File: src/rtl/funct_pkg.sv
// Shared types for the processing-function output path.
// Word width and serializer state encoding.
package funct_pkg;

    localparam int WORD_W = 32;

    typedef enum logic {
        IDLE,
        SEND
    } ser_state_t;

endpackage

File: src/rtl/frame_serializer.sv
// Captures a parallel frame on a one-cycle pulse and streams it word by word.
// One active plus one pending frame; further frames are dropped and counted.
module frame_serializer
    import funct_pkg::*;
#(
    parameter int NB_WORDS = 1,
    parameter int CNT_W    = 16
) (
    input  logic                                clk,
    input  logic                                rst,
    input  logic                                in_en,
    input  logic [0:NB_WORDS-1][WORD_W-1:0]     in_data,
    output logic                                out_valid,
    output logic [WORD_W-1:0]                   out_data,
    input  logic                                out_ready,
    output logic                                out_last,
    output logic                                busy,
    output logic                                overflow,
    output logic [CNT_W-1:0]                    drop_cnt
);

    typedef logic [0:NB_WORDS-1][WORD_W-1:0] frame_t;

    localparam int IDX_W = (NB_WORDS > 1) ? $clog2(NB_WORDS) : 1;
    localparam logic [IDX_W-1:0] LAST_IDX = IDX_W'(NB_WORDS - 1);

    ser_state_t       state_q, state_d;
    logic [IDX_W-1:0] idx_q, idx_d;
    frame_t           act_q, act_d;
    frame_t           pend_q, pend_d;
    logic             pend_v_q, pend_v_d;
    logic             ovf_q, ovf_d;
    logic [CNT_W-1:0] cnt_q, cnt_d;

    logic xfer;
    logic last_w;
    logic done;

    assign xfer   = (state_q == SEND) && out_ready;
    assign last_w = (idx_q == LAST_IDX);
    assign done   = xfer && last_w;

    always_ff @(posedge clk) begin
        if (rst) begin
            state_q  <= IDLE;
            idx_q    <= '0;
            act_q    <= '0;
            pend_q   <= '0;
            pend_v_q <= 1'b0;
            ovf_q    <= 1'b0;
            cnt_q    <= '0;
        end else begin
            state_q  <= state_d;
            idx_q    <= idx_d;
            act_q    <= act_d;
            pend_q   <= pend_d;
            pend_v_q <= pend_v_d;
            ovf_q    <= ovf_d;
            cnt_q    <= cnt_d;
        end
    end

    always_comb begin
        state_d  = state_q;
        idx_d    = idx_q;
        act_d    = act_q;
        pend_d   = pend_q;
        pend_v_d = pend_v_q;
        ovf_d    = ovf_q;
        cnt_d    = cnt_q;
        unique case (state_q)
            IDLE: begin
                if (in_en) begin
                    act_d   = in_data;
                    idx_d   = '0;
                    state_d = SEND;
                end
            end
            SEND: begin
                if (done) begin
                    // Refill from pending first so a simultaneous pulse lands in pending.
                    if (pend_v_q) begin
                        act_d    = pend_q;
                        idx_d    = '0;
                        pend_v_d = in_en;
                        if (in_en) pend_d = in_data;
                    end else if (in_en) begin
                        act_d = in_data;
                        idx_d = '0;
                    end else begin
                        state_d = IDLE;
                        idx_d   = '0;
                    end
                end else begin
                    if (xfer) idx_d = idx_q + IDX_W'(1);
                    if (in_en) begin
                        if (!pend_v_q) begin
                            pend_d   = in_data;
                            pend_v_d = 1'b1;
                        end else begin
                            ovf_d = 1'b1;
                            if (cnt_q != '1) cnt_d = cnt_q + CNT_W'(1);
                        end
                    end
                end
            end
            default: state_d = IDLE;
        endcase
    end

    always_comb begin
        out_valid = (state_q == SEND);
        out_data  = '0;
        if (state_q == SEND) begin
            for (int i = 0; i < NB_WORDS; i++) begin
                if (idx_q == IDX_W'(i)) out_data = act_q[i];
            end
        end
        out_last = (state_q == SEND) && last_w;
        busy     = (state_q == SEND) || pend_v_q;
        overflow = ovf_q;
        drop_cnt = cnt_q;
    end

endmodule
File: config.mk
export PLATFORM = ihp-sg13g2
export DESIGN_NAME = frame_serializer
export DESIGN_NICKNAME = d
export VERILOG_FILES = /design/src/rtl/funct_pkg.sv /design/src/rtl/frame_serializer.sv
export SDC_FILE = /design/constraint.sdc
export NUM_CORES = 1
export LEC_CHECK = 0
export BUFFER_PORTS_ARGS = -buffer_cell sg13g2_buf_4
export CORE_MARGIN = 20
export CORE_UTILIZATION = 35
export CTS_CLUSTER_SIZE = 6
export DETAILED_ROUTE_END_ITERATION = 10
export SLEW_MARGIN = 20
export SYNTH_ARGS = -nofsm -noshare
export SYNTH_HDL_FRONTEND = slang
export SYNTH_SLANG_ARGS = --single-unit
File: constraint.sdc
create_clock -name clk -period 1.5 [get_ports clk]
set_input_delay 0.3 -clock clk [delete_from_list [all_inputs] [get_ports clk]]
set_output_delay 0.3 -clock clk [all_outputs]
set_load 0.02 [all_outputs]
==> results of run 1 <==
-- worst min-delay path by stage --
stage                 end  cells past startpoint  startpoint  slack [ps]
2_1_floorplan  pend_q[10]                      2  pend_q[10]         280
3_3_place_gp     overflow                      2    overflow         290
3_5_place_dp     overflow                      2    overflow         290
4_1_cts          pend_v_q                      2         rst         150
5_1_grt         out_valid                      2         rst         140
6_report         pend_v_q                      2         rst         170
-- worst register-to-register path: stages, from the launching register on --
cell and delay (ps):
sg13g2_dfrbpq_1 210, sg13g2_buf_1 190, sg13g2_buf_1 160, sg13g2_and2_1 190, sg13g2_buf_1 230, sg13g2_o21ai_1 120
sg13g2_nor2_1 70, sg13g2_nor3_1 40
-- cell families after synthesis --
group | after synthesis | synth area share
AOI/OAI and AO/OA | 129 | 0.139
xor gates and xnor gates | 2 | 0.00336
buffers and inverters | 65 | 0.0856
DFF | 84 | 0.476
muxes | 3 | 0.00629
other | 1 | 0.000839
and+or+nand+nor | 293 | 0.289
-- stage by stage --
stage          total power (uW)  setup slack [ps]
2_1_floorplan              3520               288
6_report                   6050               117
3_3_place_gp               3690               222
4_1_cts                    6090              27.8
5_1_grt                    6250              4.11
3_5_place_dp               3700               143
-- area by class of cell --
cell class | instances | area [um^2] | area share
clock buffers | 17 | 749 | 0.0659
clock inverters | 12 | 65.3 | 0.00575
inverters | 10 | 56.2 | 0.00495
multi-input cells | 427 | 3790 | 0.333
flip-flops and latches | 84 | 4120 | 0.362
tie cells | 84 | 610 | 0.0536
repair buffers | 169 | 1980 | 0.174
-- where the power goes --
group / internal, uW / switching (uW)
logic: 208 / 298
registers: 3140 / 30.7
clock network: 1620 / 747
total: 4970 / 1080
-- sequential cells by signal, summed over array words and instances, names as in the netlist --
signal	cells
pend_v_q	1
out_valid	1
act_q	32
overflow	1
drop_cnt	16
idx_q	1
pend_q	32
-- per-layer routing --
metal	global-route usage	vias up	routed length, um
Metal5	0	-	0
Metal4	0	0	663
Metal3	0.108	115	8670
Metal2	0.163	1984	9540
Metal1	-	2406	-
-- what timing repair did --
action | in CTS | in global routing
hold buffers | 0 | 0
setup buffers | 1 | 0
gates resized for setup | 6 | 4
endpoints found under the setup margin | 19 | 22
cloned | 0 | 0
pin swaps | 0 | 0
endpoints found under the hold margin | 0 | 0
-- placed cells by master, fill, tap and decap left out, types with 7 or more instances in the layout --
cell and count:
sg13g2_buf_1 65, sg13g2_a21oi_1 45, sg13g2_inv_1 21, sg13g2_tiehi 84
sg13g2_buf_4 91, sg13g2_and2_1 35, sg13g2_nor3_1 39, sg13g2_buf_16 16
sg13g2_dfrbpq_1 84, sg13g2_nor2b_1 7, sg13g2_nand3_1 70, sg13g2_buf_2 8
sg13g2_o21ai_1 75, sg13g2_nor2_1 73, sg13g2_nand2_1 45
==> impl.org, run 1 <==
** Drt
- Vias/cell :: about 5.6
- Dividing the detail-routed wire length by the instance count gives roughly 23 um.
- Number of vias in the routed layout :: approximately 4.5k
- Once detail routing completed, the nets flagged for antenna violations numbered 0.
- After the first detailed-routing iteration, the DRC count stood at 251.
- Summed over all layers, the routed wires come to 18,900 um.
- For this run, the detailed router's first-pass iteration total came to 4.
- DRC violation count after routing :: 0

** Setup path
- Number of buffers and inverters on the critical path :: 4
- Slack of the worst reg-to-reg path :: about 160 ps
- Measured in cells, the most critical reg-to-reg path has a length of 7.
- The critical path goes through inv_2 > nor2_2 > buf_4 > buf_1 > and2_1 > buf_4.
- Crit path max-delay family :: buffers and inverters
- Top fanout value on the critical path :: 6
- Maximum cell stage delay along the critical path :: between 200 and 250 ps
- STA puts the critical path data arrival time at 1080 ps.
- By instance count, the cell type seen most on the critical path is sg13g2_buf_4.
- The critical path is of the reg2out type.
- CP Depth :: 6
- Data required time at the worst endpoint :: between 1000 and 1500 ps
- The slowest stage of the critical path is the sg13g2_dfrbpq_1 cell.
- The worst setup path is captured at an output pin.
- Startpoint of the lowest-slack register-to-register path :: out_valid
- Endpoint of the worst setup timing path :: out_data[27]
- Terminus of the critical flop-to-flop path :: act_q[4]
- CP Launch Point :: out_valid
- The worst setup path is launched from a register.

** Timing
- Unrepaired setup endpoints after global routing :: false
- Final worst path period share :: 0.922
- Hold is met by ~170 ps.
- Setup total negative slack on the finished layout was measured at 0 ps.
- Final period demand of the worst path :: roughly 1400 ps
- Between clock sinks in the finished design, the worst skew comes to around 4.3 ps.
- Max frequency :: 723 MHz
- The max-fanout violation count was 1.
- Hold Violations, Final :: 0
- Worst Tran Pin Value :: about 320 ps
- Setup-failing EPs final :: 0
- Headroom to the max-slew limit came out at 0.874.
- The final count of pins violating max slew came to 0.

** Finish
- After routing the design area is 11,400 um^2.
- After the last flow step, the layout net total stands at ~830.
- For this run, the number of standard cells in the final layout without fillers is between 800 and 900.
- The number of antenna diodes in the final layout is 0.
- Fill cell total of the finished layout :: approximately 1.4k
- Ratio of cells with drive above 1 in the final layout :: 0.159
- For this run, the share of the core covered by cells in the final layout is 0.479.
- From synthesis to final layout, the design area changed by 31.5%.

** Yosys
- Fraction of synthesized cell area taken by the top area cell type :: 0.476
- Yosys warning total :: 1
- After synthesis, the most frequently instantiated cells are sg13g2_dfrbpq_1, sg13g2_o21ai_1, sg13g2_nor2_1.
- By instance count, the leading cell after synthesis is sg13g2_dfrbpq_1.
- Post-synthesis sequential element count :: 84
- For this run, the register share of the synthesized area comes to 0.476.
- Synthesis instantiated 34 different standard cells from the library.
- Average instance area after synthesis :: roughly 15 um^2
- The mapped netlist covers about 8600 um^2.
- Counting every instance in the synthesized netlist gives 577.
- Leading cell types by total area after synthesis :: sg13g2_dfrbpq_1, sg13g2_o21ai_1, sg13g2_nand3_1
- Dominant cell type by area after synthesis :: sg13g2_dfrbpq_1
- For this run, the leading register cell type out of synthesis is sg13g2_dfrbpq_1.

** Clocking
- Worst skew pair latency :: ~300 ps
- Clk sinks :: 84
- Cell chosen for the clock root :: sg13g2_buf_8
- No sink is reached through more buffers than the 2 on the longest clock path.
- Maximum level of the CTS H-tree :: 4
- CTS tree :: built
- Num CTS Buffers :: 17
- Clock slew at reported path FFs :: ~30 ps

** Pwr
- Power per standard cell area :: about 530 nW/um^2
- Leakage power total :: approximately 0.84 uW
- VDD sags by at most roughly 9800 uV.

** Floorplanning
- The die is about 200 um wide.
- During tapcell insertion the tool placed 0 well taps.
- slightly below 90 I/O pins were placed.
- Std-Cell Rows :: 40
- From bottom edge to top edge, the die measures approximately 200 um.
- Die Footprint :: 38,900 um^2
- In this run the standard cell core region covers between 20,000 and 25,000 um^2.
- Effective utilization at floorplan :: 0.364

** Global route
- Initial antenna violation count :: 0
- First-pass GRT wire length :: 29,900 um
- The via count of the first global-routing pass is between 4k and 5k.
- Overflow left after global routing :: 0
- Total GRT Usage :: 0.0663
- Largest net degree at the start of global routing :: 17

** Placement
- Count of buffers from port buffering :: 87
- Counting tap cells, the placed design contains a total of 773 instances.
- Detailed placement ended at an HPWL of roughly 15,000 um.
- Placed cell area :: 10,500 um^2
- Routability-driven placement finished with a final weighted congestion of approximately 0.53.

** Status
- Violations in the final reports :: fanout limit
- Status :: complete, but fails checks

** Min path
- The worst hold path belongs to the class in2reg.

** Flow run
- Count of maximum capacitance violations :: 0
Note: power is estimated with default switching activity, not from simulation.
==> inputs of run 2 (changes only) <==
ABC_AREA = 1   (was default)
==> run 2 against run 1 <==
Worst hold slack got worse by 21 ps. Clock skew decreased by 1.7 ps. Sequential share of layout area increased by 1.9 points. Synthesized area decreased by 8.6%. Wire length decreased by 14%. Utilization increased by 1.1 points. Largest cell class unchanged. Final cell count decreased by 8.8%. Cell area decreased by 4.9%. Highest routed layer is now Metal5. Critical path type unchanged. The flow still finishes with violations (fanout limit).
==> impl.org, run 2 <==
** Timing
- Number of max-fanout violations in the final report :: 1
- Of the available clock period, the critical path in the final layout requires 0.937.
- Setup violations remaining at the end of the flow were counted as 0.
- Derived from the worst setup path, the maximum achievable clock frequency is slightly above 700 MHz.
- The final count of pins violating max slew is 0.
- Final clock skew :: around 2.6 ps
- The final hold violation count is 0.
- The routed design could run at a clock period as short as ~1400 ps.
- In this run the tightest slew margin relative to its limit is 0.920.
- On the final layout, the worst hold slack is about 150 ps.
- Worst Tran Pin Value :: just over 200 ps

** Setup path
- Across all register-to-register paths, the minimum setup slack is approximately 110 ps.
- Critical path arrival :: around 1100 ps
- Together, buffers and inverters on the worst path number 5.
- The signal on the critical path passes through inv_2 > nor2_2 > inv_2 > buf_4 > buf_4 > nor2b_1 > buf_4.
- The setup path with the least slack is of type reg2out.
- For this run, the slowest stage of the critical path takes 200 ps.
- STA classifies the critical path startpoint as a register.
- Crit path max-delay family :: buffers and inverters
- Data required time at the worst endpoint :: approximately 1200 ps
- Top fanout value on the critical path :: 8
- Standard cell with the maximum stage delay on the critical path :: sg13g2_dfrbpq_2
- STA classifies the critical path endpoint as an output pin.
- The most numerous cell type found on the critical path is sg13g2_buf_4.

** Drt
- For this block, the routed nets add up to 16,300 um of wire.
- The routed layout has approximately 3.8k vias.
- Count of nets left with antenna violations after detail routing :: 0
- The detailed router finished its first iteration with approximately 160 violations.
- Dividing the detail-routed via count by the number of cells gives 5.24.
- For this run, the detailed router's first-pass iteration total came to 4.
- Routed length per instance :: 22.3 um
- In the routed design, unresolved DRC markers number 0.

** Clocking
- CTS saw 84 sinks.
- Maximum level of the CTS H-tree :: 4
- Number of hold buffers added after CTS :: 0
- Cell chosen for the clock root :: sg13g2_buf_8
- TritonCTS built the clock tree.
- Clock slew at reported path FFs :: about 30 ps
- The clock reaches the later pin of the worst-skew pair after ~300 ps.
- The longest clock path from root to sink contains 2 buffers.
- Num CTS Buffers :: 17

** Min path
- Worst Hold Class :: in2reg

** Finish
- Ratio of cells with drive above 1 in the final layout :: 0.206
- Net count, final :: around 760
- Leaving out fill and tap cells, the most frequent cell in the layout is sg13g2_a21oi_1.
- Number of antenna repair diodes :: 0
- Highest-count cells in the layout ignoring fill and taps :: sg13g2_a21oi_1, sg13g2_buf_4, sg13g2_tiehi, sg13g2_dfrbpq_1, sg13g2_o21ai_1
- Area growth syn-to-layout :: 36.7%
- Post-route core utilization :: 0.490

** Yosys
- Proportion of synthesized chip area in sequential cells :: 0.521
- Sorting the synthesized cells by area gives the leading types as sg13g2_dfrbpq_1, sg13g2_a21oi_1, sg13g2_o21ai_1.
- Among all flip-flop cells after synthesis, the most frequent one is sg13g2_dfrbpq_1.
- Post-Synthesis Cells :: just over 500
- Summed over all instances, the cell type with the most area after synthesis is sg13g2_dfrbpq_1.
- Yosys warning total :: 1
- Fraction of synthesized cell area taken by the top area cell type :: 0.521
- In the post-synthesis netlist, the cell with the most instances is sg13g2_a21oi_1.
- Cell area after technology mapping :: roughly 7900 um^2
- Leading cell types by count after synthesis :: sg13g2_a21oi_1, sg13g2_dfrbpq_1, sg13g2_o21ai_1
- In this run, synthesis produced a sequential element count of 84.
- Average instance area after synthesis :: around 16 um^2
- Count of distinct cell types in the synthesized netlist :: 26

** Global route
- Entering global routing, the biggest net connects 17 pins.
- In the global route stage, Metal3 resource usage came out at 0.100.
- Metal2 is the most crowded layer.
- Across every metal layer, demand over resource in global routing totals 0.0626.
- The via count of the first global-routing pass is between 3k and 4k.
- Initial antenna violation count :: 0
- For this run, global-route usage on Metal2 was measured as 0.157.
- The first global-routing pass estimated ~26,000 um of wire.
- Overflow left after global routing :: 0
- Metal4 Usage GRT :: 0

** Floorplanning
- Std-Cell Rows :: 39
- For this configuration, the core starts out at a cell density of 0.358.
- After floorplanning, the core was sized to cover 22,100 um^2.
- The die covers roughly 36,000 um^2.
- DIE WIDTH :: between 150 and 200 um
- Tap cell count :: 0
- Vertical extent of the die :: about 190 um
- For this design the top-level I/O count stands at about 90.

** Flow run
- Count of maximum capacitance violations :: 0

** Pwr
- The worst-case IR drop observed on VDD is between 10,000 and 15,000 uV.
- The analysis attributes to cell leakage a power of about 0.77 uW.
- Power spread over the standard cell area amounts to between 500 and 600 nW/um^2.

** Status
- Violations in the final reports :: fanout limit
- The flow ran to the end, but the final reports show violations.

** Placement
- Count of buffers from port buffering :: 87
- Detailed placement finished with a half-perimeter wire length of 13,100 um.
- The congestion estimate from routability-driven global placement came to between 0.5 and 0.6.
==> run 2: per-stage QoR <==
stage | instances | worst slack (ps) | instance area, um^2 | TNS [ps] | total power, uW
global placement | 698 | 111 | 9920 | 0 | 3740
global route | 732 | -11.6 | 10800 | -17.5 | 6280
CTS | 727 | 22.3 | 10800 | 0 | 6130
finish | 732 | 95.2 | 10800 | 0 | 6090
floorplan | 587 | 189 | 8510 | 0 | 3540
detailed placement | 698 | 63.9 | 9920 | 0 | 3750
==> run 2: cell type report <==
cell class,count,area [um^2]
tie cells,84,610
multi-input cells,324,3120
fillers,1312,11300
repair buffers,156,1840
inverters,55,308
clock buffers,17,749
flip-flops and latches,84,4120
clock inverters,12,65.3
==> run 2: where the power goes <==
group	switching [uW]	internal, uW
registers	45.0	3210
clock network	735	1620
logic	261	221
total	1040	5050
==> run 2: final timing paths <==
path	from	endpoint	cells past startpoint
worst max-delay path	out_valid	out_data[15]	7
worst min-delay path	rst	drop_cnt[7]	2
worst max register to register	drop_cnt[1]	drop_cnt[6]	9
worst min register to register	pend_q[0]	pend_q[0]	2
==> run 2: repair_timing <==
| action | in CTS | in global routing |
|---|---|---|
| pin swaps | 0 | 5 |
| cloned | 0 | 0 |
| setup endpoints to repair | 29 | 74 |
| resized for setup | 5 | 8 |
| setup buffers | 0 | 5 |
==> run 2: cell families (layout without fill, tap and decap cells) <==
kind of cell              Yosys count  count (layout)  synth area share
xor gates and xnor gates            4               4           0.00734
and+or+nand+nor                   143             143             0.180
AOI/OAI and AO/OA                 177             177             0.207
other                               1              84          0.000918
DFF                                84              84             0.521
buffers and inverters              95             240            0.0849
==> run 2: worst reg2reg max path, stage delays in order (launching register included) <==
cell,delay (ps)
sg13g2_dfrbpq_2,210
sg13g2_nand2_2,70
sg13g2_nor3_2,120
sg13g2_nand4_1,170
sg13g2_nor3_2,140
sg13g2_nand4_1,200
sg13g2_buf_1,120
sg13g2_nand2_2,80
sg13g2_nand2_1,90
sg13g2_a21oi_2,60
==> run 2: layer usage <==
layer   wire, um  vias to the layer above  part of all wire
Metal1         -                     2113                 -
Metal5         8                        -           0.00049
Metal2      8800                     1662              0.54
Metal4       235                        2             0.014
Metal3      7250                       60              0.44
